### config.mk
export PLATFORM = ihp-sg13g2
export DESIGN_NAME = rgb_to_ycbcr_stream
export DESIGN_NICKNAME = d
export VERILOG_FILES = /design/src/rtl/ycbcr_pkg.sv /design/src/rtl/ycbcr_pipe.sv /design/src/rtl/rgb_to_ycbcr_stream.sv
export SDC_FILE = /design/constraint.sdc
export NUM_CORES = 1
export LEC_CHECK = 0
export BUFFER_PORTS_ARGS = -buffer_cell sg13g2_buf_2
export CAP_MARGIN = 20
export CORE_MARGIN = 30
export CORE_UTILIZATION = 55
export CTS_CLUSTER_SIZE = 5
export DETAILED_ROUTE_END_ITERATION = 8
export PLACE_DENSITY = 0.73
export SYNTH_ARGS = -nofsm -noshare
export SYNTH_HDL_FRONTEND = slang
export SYNTH_SLANG_ARGS = --single-unit
### constraint.sdc
create_clock -name clk -period 7.8 [get_ports clk]
set_input_delay 1.56 -clock clk [delete_from_list [all_inputs] [get_ports clk]]
set_output_delay 1.56 -clock clk [all_outputs]
set_load 0.02 [all_outputs]
### src/rtl/ycbcr_pkg.sv
// Shared constants and FSM encoding for the RGB-to-YCbCr stream converter.
// Coefficients are BT.601 full-range, scaled by 256.
package ycbcr_pkg;
    localparam int PIX_W  = 8;
    localparam int WORD_W = 32;
    localparam int PROD_W = 18;
    localparam int FRAC_W = 8;
    localparam int ROUND  = 128;
    localparam int OFFSET = 128;

    localparam int C_YR  = 77;
    localparam int C_YG  = 150;
    localparam int C_YB  = 29;
    localparam int C_CBR = 43;
    localparam int C_CBG = 85;
    localparam int C_CBB = 128;
    localparam int C_CRR = 128;
    localparam int C_CRG = 107;
    localparam int C_CRB = 21;

    typedef enum logic [1:0] {
        ST_IDLE,
        ST_RUN,
        ST_DRAIN,
        ST_DONE
    } state_t;
endpackage

### src/rtl/ycbcr_pipe.sv
// Three-stage RGB-to-YCbCr arithmetic pipeline: multiply, round/shift/offset, clamp.
// A valid bit travels with each pixel; flush drops everything in flight.
module ycbcr_pipe
    import ycbcr_pkg::*;
#(
    parameter int DATA_W = PIX_W,
    parameter int COEF_W = PROD_W
) (
    input  logic              clk,
    input  logic              rst_n,
    input  logic              flush,
    input  logic              in_vld,
    input  logic [DATA_W-1:0] r,
    input  logic [DATA_W-1:0] g,
    input  logic [DATA_W-1:0] b,
    output logic [WORD_W-1:0] y_p2,
    output logic [WORD_W-1:0] cb_p2,
    output logic [WORD_W-1:0] cr_p2,
    output logic              vld_p0,
    output logic              vld_p1,
    output logic              vld_p2
);
    localparam logic signed [COEF_W-1:0] K_YR   = COEF_W'(C_YR);
    localparam logic signed [COEF_W-1:0] K_YG   = COEF_W'(C_YG);
    localparam logic signed [COEF_W-1:0] K_YB   = COEF_W'(C_YB);
    localparam logic signed [COEF_W-1:0] K_CBR  = COEF_W'(C_CBR);
    localparam logic signed [COEF_W-1:0] K_CBG  = COEF_W'(C_CBG);
    localparam logic signed [COEF_W-1:0] K_CBB  = COEF_W'(C_CBB);
    localparam logic signed [COEF_W-1:0] K_CRR  = COEF_W'(C_CRR);
    localparam logic signed [COEF_W-1:0] K_CRG  = COEF_W'(C_CRG);
    localparam logic signed [COEF_W-1:0] K_CRB  = COEF_W'(C_CRB);
    localparam logic signed [COEF_W-1:0] K_RND  = COEF_W'(ROUND);
    localparam logic signed [COEF_W-1:0] K_OFS  = COEF_W'(OFFSET);
    localparam logic signed [COEF_W-1:0] K_MAX  = COEF_W'((1 << DATA_W) - 1);

    function automatic logic signed [COEF_W-1:0] round_shift(input logic signed [COEF_W-1:0] v);
        return (v + K_RND) >>> FRAC_W;
    endfunction

    function automatic logic [DATA_W-1:0] sat_pix(input logic signed [COEF_W-1:0] v);
        if (v < 0)
            return '0;
        else if (v > K_MAX)
            return '1;
        else
            return v[DATA_W-1:0];
    endfunction

    logic signed [COEF_W-1:0] r_s, g_s, b_s;
    logic signed [COEF_W-1:0] y_p0, cb_p0, cr_p0;
    logic signed [COEF_W-1:0] y_p1, cb_p1, cr_p1;

    assign r_s = COEF_W'(r);
    assign g_s = COEF_W'(g);
    assign b_s = COEF_W'(b);

    always_ff @(posedge clk or negedge rst_n) begin
        if (!rst_n) begin
            vld_p0 <= 1'b0;
            vld_p1 <= 1'b0;
            vld_p2 <= 1'b0;
        end else if (flush) begin
            vld_p0 <= 1'b0;
            vld_p1 <= 1'b0;
            vld_p2 <= 1'b0;
        end else begin
            vld_p0 <= in_vld;
            vld_p1 <= vld_p0;
            vld_p2 <= vld_p1;
        end
    end

    // Stage p0: weighted sums of products
    always_ff @(posedge clk) begin
        if (in_vld) begin
            y_p0  <= K_YR * r_s + K_YG * g_s + K_YB * b_s;
            cb_p0 <= K_CBB * b_s - K_CBR * r_s - K_CBG * g_s;
            cr_p0 <= K_CRR * r_s - K_CRG * g_s - K_CRB * b_s;
        end
    end

    // Stage p1: round, scale back to pixel range, centre the chroma
    always_ff @(posedge clk) begin
        if (vld_p0) begin
            y_p1  <= round_shift(y_p0);
            cb_p1 <= round_shift(cb_p0) + K_OFS;
            cr_p1 <= round_shift(cr_p0) + K_OFS;
        end
    end

    // Stage p2: clamp and hold for the frame memory; holds across bubbles
    always_ff @(posedge clk or negedge rst_n) begin
        if (!rst_n) begin
            y_p2  <= '0;
            cb_p2 <= '0;
            cr_p2 <= '0;
        end else if (vld_p1 && !flush) begin
            y_p2  <= WORD_W'(sat_pix(y_p1));
            cb_p2 <= WORD_W'(sat_pix(cb_p1));
            cr_p2 <= WORD_W'(sat_pix(cr_p1));
        end
    end
endmodule

### src/rtl/rgb_to_ycbcr_stream.sv
// Frame-level RGB-to-YCbCr converter feeding the YCbCr frame memory:
// handshake, pixel counter and IDLE/RUN/DRAIN/DONE control around ycbcr_pipe.
module rgb_to_ycbcr_stream
    import ycbcr_pkg::*;
#(
    parameter int NUM_PIXELS = 1048576,
    parameter int CNT_W      = 21
) (
    input  logic        clk,
    input  logic        rst_n,
    input  logic        enable,
    input  logic        start,
    input  logic        in_valid,
    output logic        in_ready,
    input  logic [7:0]  R_in,
    input  logic [7:0]  G_in,
    input  logic [7:0]  B_in,
    output logic [31:0] Y_O,
    output logic [31:0] Cb_O,
    output logic [31:0] Cr_O,
    output logic        en_write,
    output logic        mem_enable,
    output logic        busy,
    output logic        done
);
    state_t           state, state_nx;
    logic [CNT_W-1:0] cnt;
    logic             hs, last_hs, frame_go;
    logic             vld_p0, vld_p1, vld_p2;

    assign in_ready = (state == ST_RUN) && enable;
    assign hs       = in_valid && in_ready;
    assign last_hs  = hs && (cnt == CNT_W'(NUM_PIXELS - 1));
    assign frame_go = (state == ST_IDLE) && start && enable;
    assign busy     = (state == ST_RUN) || (state == ST_DRAIN);
    assign done     = (state == ST_DONE);
    assign en_write = vld_p2;

    always_comb begin
        state_nx = state;
        case (state)
            ST_IDLE:  if (frame_go) state_nx = ST_RUN;
            ST_RUN:   if (last_hs) state_nx = ST_DRAIN;
            // The final stage retires on this edge, so DONE follows the last write directly
            ST_DRAIN: if (!vld_p0 && !vld_p1) state_nx = ST_DONE;
            ST_DONE:  state_nx = ST_IDLE;
            default:  state_nx = ST_IDLE;
        endcase
        if (!enable)
            state_nx = ST_IDLE;
    end

    always_ff @(posedge clk or negedge rst_n) begin
        if (!rst_n)
            state <= ST_IDLE;
        else
            state <= state_nx;
    end

    always_ff @(posedge clk or negedge rst_n) begin
        if (!rst_n) begin
            cnt        <= '0;
            mem_enable <= 1'b0;
        end else if (!enable) begin
            cnt        <= '0;
            mem_enable <= 1'b0;
        end else if (frame_go) begin
            cnt        <= '0;
            mem_enable <= 1'b1;
        end else if (hs) begin
            cnt        <= cnt + 1'b1;
        end
    end

    ycbcr_pipe #(
        .DATA_W (PIX_W),
        .COEF_W (PROD_W)
    ) u_pipe (
        .clk    (clk),
        .rst_n  (rst_n),
        .flush  (!enable),
        .in_vld (hs),
        .r      (R_in),
        .g      (G_in),
        .b      (B_in),
        .y_p2   (Y_O),
        .cb_p2  (Cb_O),
        .cr_p2  (Cr_O),
        .vld_p0 (vld_p0),
        .vld_p1 (vld_p1),
        .vld_p2 (vld_p2)
    );
endmodule

After elaboration in Yosys (flattened, before gate mapping)

Cells that the tools add are included.

Flip-flop bits (word level): 137
Bits of input ports: 29
Output and inout port bits: 101
Logic and storage cells: 80

Add/subtract/negate cells: 12
Multiply operators: 7
Order comparisons: 6
Eq/ne operators: 9
Mux-type cells: 19
Reduce and logical (&&, ||, !) cells: 12

Operators with widths:

| cell                                                            | count |
|---|---|
| two-way mux 21 bit                                              | 3 |
| multiplier 7 x 8 -> 15 bit (first input constant)               | 4 |
| adder 18 x 9 -> 18 bit (second input constant)                  | 3 |
| two-way mux 8 bit                                               | 6 |
| adder 18 bit                                                    | 2 |
| subtractor 16 x 18 -> 18 bit                                    | 2 |
| subtractor 18 bit                                               | 2 |
| multiplier 5 x 8 -> 13 bit (first input constant)               | 2 |
| adder 10 x 9 -> 11 bit (second input constant)                  | 2 |
| greater-than comparator 11 x 9 -> 1 bit (second input constant) | 2 |
| less-than comparator 11 x 1 -> 1 bit (second input constant)    | 2 |
| adder 21 x 1 -> 21 bit (second input constant)                  | 1 |
| equality test 21 x 20 -> 1 bit (second input constant)          | 1 |
| multiplier 6 x 8 -> 14 bit (first input constant)               | 1 |
| greater-than comparator 10 x 9 -> 1 bit (second input constant) | 1 |
| less-than comparator 10 x 1 -> 1 bit (second input constant)    | 1 |
| two-way mux 2 bit                                               | 4 |
| case mux 2 bit (4 select lines)                                 | 1 |
| logical AND 1 bit                                               | 7 |
| inequality test 3 bit (second input constant)                   | 2 |
| two-way mux 1 bit                                               | 5 |
| equality test 2 bit (second input constant)                     | 2 |
| inequality test 3 x 1 -> 1 bit (second input constant)          | 1 |
| inequality test 3 x 2 -> 1 bit (second input constant)          | 1 |
| 6 further kinds                                                 | 7 |

Longest topological paths before layout

Gate-level depths: netlist of the first run.

Word-level depth: 7
Mapped depth: 29
Gate-level depth less buffers: 19

Cells and area by module

From an unflattened synthesis of the first run, not the netlist that was laid out.

Cell total of the unflattened synthesis: 2725
Area, all modules: 31373.5 sq um

Modules (own cells, without submodules):

| module              | times used | cells each | area an instance (sq um) | sequential area each (sq um) |
|---|---|---|---|---|
| ycbcr_pipe          | 1          | 2577       | 28951.3                  | 4115.1 |
| rgb_to_ycbcr_stream | 1          | 148        | 2422.2                   | 1175.7 |

Worst setup path after synthesis of the first run

No wires, ideal clock.

Kind: input port to flip-flop
Start: input G_in[3]
End: register u_pipe.cr_p0[14]
Library setup time: 128 ps
Data arrival time: 4450 ps
Data required time: 7672 ps
Slack: 3221 ps
Stages on the path: 26
Path buffers: 7
Path through: buf_2 -> xnor2_1 -> xnor2_1 -> buf_4 -> mux2_1 -> buf_2 -> nor2_1 -> or3_1 -> buf_1 -> and2_1 -> buf_4 -> o21ai_1 -> xnor2_1 -> xnor2_1 -> a21o_1 -> a221oi_1 -> buf_4 -> a21oi_1 -> o21ai_1 -> buf_2 -> a22oi_1 -> nor3_1 -> nand3_1 -> a21o_1 -> xnor2_1 -> o21ai_1

Cells in the longest elaborated chain, start to end: 3

Ends and longest elaborated chain:

| what                         | RTL line                  | text |
|---|---|---|
| start: declaration           | rgb_to_ycbcr_stream.sv:16 | `input logic [7:0] G_in,` |
| multiplier 7 x 8 -> 15 bit   | ycbcr_pipe.sv:78          | `cr_p0 <= K_CRR * r_s - K_CRG * g_s - K_CRB * b_s;` |
| subtractor 16 x 18 -> 18 bit | ycbcr_pipe.sv:78          |  |
| subtractor 18 bit            | ycbcr_pipe.sv:78          |  |
| end signal: assignment       | ycbcr_pipe.sv:78          |  |
| end: declaration             | ycbcr_pipe.sv:50          | `logic signed [COEF_W-1:0] y_p0, cb_p0, cr_p0;` |

No other way between the ends.
A chain may end at the register's enable or synchronous reset.

Worst setup path in the final report of the first run

Start: input G_in[1]
End: register u_pipe.cr_p0[14]

The elaborated chain is that of the path after synthesis.

==> flow_summary.json, run 1 <==
{
  "synth-seq-cells": 109,
  "place_area_um2": 29900,
  "fin_crit_sh": 0.723,
  "grt-busiest-layer": "Metal2",
  "cp_num_buf_inv": 5,
  "min-delay-start": "u_pipe.cr_p1[9]",
  "clock_skew_ns": 0.00633,
  "critPathMaxFanout": 8,
  "power_frac_comb": 0.534,
  "synthFlopType": "dfrbpq_1",
  "finalSetupTns_ns": 0,
  "tap_cells": 0,
  "cts_made_buffers": 17,
  "end_kind": "flop",
  "synth_common_cells": "286 x buf_1, 284 x o21ai_1, 258 x nor2_1",
  "drive_above_1_share": 0.0317,
  "power_frac_clock": 0.138,
  "syn_inst": 2664,
  "h-tree-depth": 4,
  "gp_congestion": 0.535,
  "die_w_um": 295,
  "worstSetupPathType": "in2reg",
  "register_area_um2": 5340,
  "synth_area_leader_cell": "dfrbpq_1",
  "synthDistinctLibCells": 39,
  "vias": 18300,
  "postSynthAreaPerCell_um2": 11.4,
  "hold_viol_final": 0,
  "total_power_mw": 3.30,
  "grt_pass1_vias": 16900,
  "tightest_slew_ns": 0.555,
  "p_seq_frac": 0.329,
  "drv_fanout": 1,
  "grt_overflow": 0,
  "fmax_ghz": 0.177,
  "core_um2": 55100,
  "cts_setup_buffers": 0,
  "clock_path_buffers": 2,
  "synth_area_um2": 30500,
  "via_per_inst": 6.83,
  "ir_drop_v": 0.00362,
  "post-route-drc-count": 0,
  "use_metal2": 0.259,
  "hold_end": "u_pipe.cr_p1[9]",
  "gr-usage-metal4": 0.00540,
  "regToRegEndpoint": "u_pipe.cr_p0[17]",
  "path_cells": "buf_2 > buf_1 > buf_1 > buf_1 > nor2b_2 > xnor2_1 > xnor2_1 > a21oi_1 > o21ai_1 > and2_1 > o21ai_1 > xnor2_1 > xnor2_1 > a21o_1 > a221oi_1 > buf_1 > a21oi_1 > o21ai_1 > a22oi_1 > nor3_1 > nand3_1 > a21o_1 > xnor2_1 > o21ai_1",
  "hpwl_um": 58600,
  "status": "complete, but fails checks",
  "cp.required_ns": 7.97,
  "p_switching_mw": 1.28,
  "crit_top_cell": "xnor2_1",
  "worstRegToRegCells": 11,
  "violations": "fanout limit",
  "r2r_slack_ns": 6.11,
  "post_drt_wl_per_cell_um": 26.2,
  "ctsResizeCount": 0,
  "maxCapViolations": 0,
  "grt_max_degree": 17,
  "setup_viol": 0,
  "crit_slowest_cell": "xnor2_1",
  "cp_top_family": "compound AO/OA/AOI/OAI gates",
  "cts_root_buf": "buf_8",
  "yosysSeqAreaShare": 0.175,
  "start_kind": "input port",
  "multi_input_comb_area_um2": 21000,
  "grt_use_metal3": 0.150,
  "num_antenna_cells": 0,
  "fp.dieH_um": 295,
  "hold_buffers": 0,
  "routed_wl_um": 70300,
  "r2r-start": "state[0]",
  "synthToLayoutAreaGrowth_pct": 0.589,
  "antenna_found_initial": 0,
  "slew_viol_final": 0,
  "cp.arrival_ns": 5.80,
  "cts.sinks": 109,
  "powerDensity_nw_per_um2": 108,
  "clkTransAtPathRegs_ns": 0.03,
  "fin_nets": 2710,
  "firstDrtPassIters": 5,
  "grt_first_pass_wirelength_um": 109000,
  "grt.total_usage": 0.101,
  "die_area_um2": 87300,
  "final_area_um2": 30700,
  "cts_tree": "built",
  "std_cell_rows": 62,
  "power_leakage_nw": 1640,
  "fillers": 3289,
  "ioPinCount": 130,
  "start_util": 0.553,
  "period_needed_ns": 5.64,
  "clock_latency_ns": 0.30,
  "yosysWarningCount": 1,
  "ant_nets": 0,
  "drt_iter0_markers": 1639,
  "slowest_delay_ns": 0.40,
  "min_path_type": "reg2reg",
  "synth_area_leaders": "dfrbpq_1 18%, xnor2_1 10%, o21ai_1 8.5%",
  "rsz0062_at_grt": "no",
  "min_path_cells": 1,
  "io_buffers": 57,
  "switching_share": 0.388,
  "slew_headroom": 0.779,
  "yosysTopAreaCellShare": 0.175,
  "internal_power_mw": 2.02,
  "synth.most_common_cell": "buf_1"
}
## placed cells by master (no fill, tap or decap), drive strengths merged, types with 18 or more instances in the layout
cell type / count
a21o: 79
a21oi: 201
a221oi: 65
a22oi: 77
and2: 64
and3: 19
buf: 290
dfrbpq: 109
inv: 94
mux2: 47
nand2: 242
nand2b: 63
nand3: 90
nand3b: 20
nand4: 30
nor2: 258
nor2b: 51
nor3: 82
nor4: 18
o21ai: 284
or2: 33
or3: 25
tiehi: 58
tielo: 72
xnor2: 215
xor2: 81
## per-layer routing
metal	vias to the layer above	wire, µm
Metal1	8898	-
Metal2	8366	34500
Metal3	1035	29400
Metal4	29	6350
Metal5	-	149
## cell families after synthesis
family / synth area share
simple gates: 0.285
compound gates: 0.236
buf+inv: 0.135
xor+xnor: 0.141
flops: 0.175
mux: 0.0280
other cells: 0.000476
## worst max path at each step
stage | from | endpoint | slack (ns) | cells after the start
after floorplan | G_in[3] | u_pipe.cr_p0[14] | 3.22 | 26
after global placement | G_in[1] | u_pipe.cr_p0[14] | 2.17 | 24
after detailed placement | G_in[1] | u_pipe.cr_p0[14] | 2.00 | 24
after CTS | G_in[1] | u_pipe.cr_p0[14] | 2.30 | 24
after global routing | G_in[1] | u_pipe.cr_p0[14] | 1.86 | 24
final | G_in[1] | u_pipe.cr_p0[14] | 2.16 | 24
## power by group through the flow
stage	Sequential (mW)	Combinational, mW	Clock [mW]
final	1.09	1.76	0.456
after global routing	1.10	1.95	0.481
after CTS	1.09	1.75	0.463
after detailed placement	1.09	1.74	0
after global placement	1.09	1.69	0
after floorplan	1.09	1.45	0
## registers in the layout, summed over array words and instances, names as in the netlist
signal,cells
u_pipe.cb_p1,11
u_pipe.cr_p1,11
u_pipe.cr_p0,9
u_pipe.vld_p1,1
u_pipe.cb_p0,9
u_pipe.cb_p2,8
u_pipe.vld_p2,1
u_pipe.y_p1,9
cnt,21
u_pipe.vld_p0,1
u_pipe.cr_p2,8
state,2
u_pipe.y_p2,8
u_pipe.y_p0,9
mem_enable,1
## cell type report
| cell class | count | share of cell area |
|---|---|---|
| clock buffer | 17 | 0.0244 |
| clock inverter | 3 | 0.000532 |
| inverter | 91 | 0.0164 |
| multi-input combinational | 2059 | 0.686 |
| sequential | 109 | 0.174 |
| tie | 130 | 0.0308 |
| timing repair buffer | 273 | 0.0680 |
## stage by stage
stage	hold slack (ns)	setup WS [ns]	util	std cells
after CTS	0.277	2.30	0.556	2682
final	0.280	2.16	0.556	2682
after global routing	0.295	1.86	0.556	2682
after global placement	0.265	2.17	0.542	2662
after floorplan	0.255	3.22	-	2792
after detailed placement	0.266	2.00	0.542	2662
## worst register-to-register path: stages, from the launching register on
cell	delay [ns]
dfrbpq_1	0.23
nor2b_1	0.12
and2_1	0.12
nand2_1	0.11
buf_1	0.16
buf_1	0.14
buf_1	0.16
buf_1	0.17
nor2_1	0.12
o21ai_1	0.07
a21oi_1	0.08
a221oi_1	0.05
Note: power is estimated with default switching activity, not from simulation.
==> inputs of run 2 (changes only) <==
PLACE_DENSITY = 0.76   (was 0.73)
clock period = 4.8 ns   (was 7.8 ns; I/O delays follow)
==> run 2 against run 1 <==
Effect of this change: the run still ends with fanout limit unresolved; clock skew rose by 0.0041 ns; critical path depth did not move; global-route usage rose by 0.098 points; worst setup slack got worse by 1.9 ns; sequential share of layout area fell by 0.14 points; core utilization rose by 0.46 points; combinational power rose by 64%; final area rose by 0.82%; sequential power rose by 61%; via count rose by 0.91%; critical endpoint is now u_pipe.y_p0[15].
==> flow_summary.json, run 2 (synthesis gave the netlist of run 1 again) <==
{
  "clock_path_buffers": 2,
  "cts_made_buffers": 17,
  "vias": 18500,
  "std_cell_rows": 62,
  "grt_pass1_vias": 16800,
  "fin_nets": 2741,
  "worstSetupPathType": "in2reg",
  "grt.total_usage": 0.102,
  "start_kind": "input port",
  "path_cells": "buf_2 > buf_1 > buf_1 > buf_1 > nor2_1 > and2_1 > a21o_1 > a221oi_1 > xnor2_1 > xnor2_1 > buf_2 > xnor2_1 > xnor2_1 > a221oi_1 > a22oi_1 > o21ai_1 > nand4_1 > a21o_2 > a22oi_1 > or4_1 > a21oi_1 > o21ai_1 > a221oi_1 > o21ai_1",
  "regMostFlops": "cnt",
  "final_common_cell": "o21ai_1",
  "end_kind": "flop",
  "top_layer": "Metal5",
  "fillers": 3264,
  "gp_congestion": 0.557,
  "clock_skew_ns": 0.0105,
  "drive_above_1_share": 0.0369,
  "r2r_slack_ns": 3.12,
  "fp.dieH_um": 295,
  "crit_slowest_cell": "a221oi_1",
  "violations": "fanout limit",
  "maxCapViolations": 0,
  "cts.sinks": 109,
  "h-tree-depth": 4,
  "post-route-drc-count": 0,
  "io_buffers": 57,
  "layout.cells.most_common_list": "284 x o21ai_1, 258 x nor2_1, 240 x nand2_1, 232 x buf_1, 215 x xnor2_1",
  "reg_top3": "cnt x21, u_pipe.cb_p1 x11, u_pipe.cr_p1 x11",
  "rsz0062_at_grt": "no",
  "status": "complete, but fails checks",
  "cp_top_family": "compound AO/OA/AOI/OAI gates",
  "cts_tree": "built",
  "wl_metal3_um": 28600,
  "cts_root_buf": "buf_8",
  "clkTransAtPathRegs_ns": 0.03,
  "hpwl_um": 58800,
  "largest_register_ffs": 21,
  "die_w_um": 295,
  "synthToLayoutAreaGrowth_pct": 1.42,
  "finalNonFillerCells": 2713,
  "ant_nets": 0,
  "powerDensity_nw_per_um2": 175,
  "post-route-util": 0.561,
  "routed_wl_um": 70800,
  "total_power_mw": 5.40,
  "antenna_found_initial": 0,
  "core_um2": 55100,
  "metal4WireLength_um": 7510,
  "cp.required_ns": 4.96,
  "slew_headroom": 0.810,
  "cp.arrival_ns": 4.65,
  "slew_viol_final": 0,
  "crit_top_cell": "xnor2_1",
  "grt_max_degree": 17,
  "pre_cts_slack_ns": 0.0753,
  "ioPinCount": 130,
  "min_path_type": "reg2reg",
  "drv_fanout": 1,
  "finalSetupTns_ns": 0,
  "hold_buffers": 0,
  "ir_drop_v": 0.00510,
  "fin_crit_sh": 0.936,
  "critPathMaxFanout": 8,
  "setup_viol": 0,
  "num_antenna_cells": 0,
  "die_area_um2": 87300,
  "fmax_ghz": 0.223,
  "firstDrtPassIters": 5,
  "start_util": 0.553,
  "cp_num_buf_inv": 5,
  "finalWorstSetupSlack_ns": 0.307,
  "slowest_delay_ns": 0.24,
  "tightest_slew_ns": 0.476,
  "clock_latency_ns": 0.30,
  "dp_cells": 2691,
  "grt_first_pass_wirelength_um": 110000,
  "tap_cells": 0,
  "power_leakage_nw": 1640,
  "via_per_inst": 6.82,
  "post_drt_wl_per_cell_um": 26.1,
  "grt_overflow": 0,
  "drt_iter0_markers": 1699,
  "drt-metal2-wl_um": 34500,
  "period_needed_ns": 4.49,
  "hold_viol_final": 0
}
run 2: power breakdown:
part	switching, mW	internal, mW
logic	1.73	1.16
registers	0.125	1.64
clock network	0.244	0.500
run 2: per-stage QoR:
stage	hold WS (ns)	area, µm²
floorplan	0.255	31400
CTS	0.275	30900
finish	0.272	30900
detailed placement	0.267	30100
global route	0.289	30900
global placement	0.265	30100
run 2: worst paths after layout:
check / cells after the start / end / start
worst max-delay path: 24 / u_pipe.y_p0[15] / G_in[1]
worst min-delay path: 1 / u_pipe.cb_p1[9] / u_pipe.cb_p1[9]
worst max register to register: 8 / cnt[19] / state[0]
worst min register to register: 1 / u_pipe.cb_p1[9] / u_pipe.cb_p1[9]
max in group asynchronous: 4 / u_pipe.cr_p2[5] / rst_n
min in group asynchronous: 1 / state[1] / rst_n
run 2: layout make-up:
type	instances	area, µm²	area share
Clock buffer	17	749	0.0242
Clock inverter	3	16.3	0.000528
Inverter	91	504	0.0163
Multi-Input combinational cell	2059	21000	0.680
Sequential cell	109	5340	0.173
Tie cell	130	943	0.0305
Timing Repair Buffer	304	2340	0.0756
run 2: timing repair:
action                                  4_1_cts  5_1_grt
hold endpoints to repair                      0        0
setup buffers                                 0        2
resized for setup                             0        0
endpoints found under the setup margin        0        2
run 2: per-layer routing:
metal | vias up | global-route usage
Metal5 | - | 0
Metal4 | 24 | 0.00626
Metal3 | 1171 | 0.144
Metal2 | 8336 | 0.269
Metal1 | 8963 | -
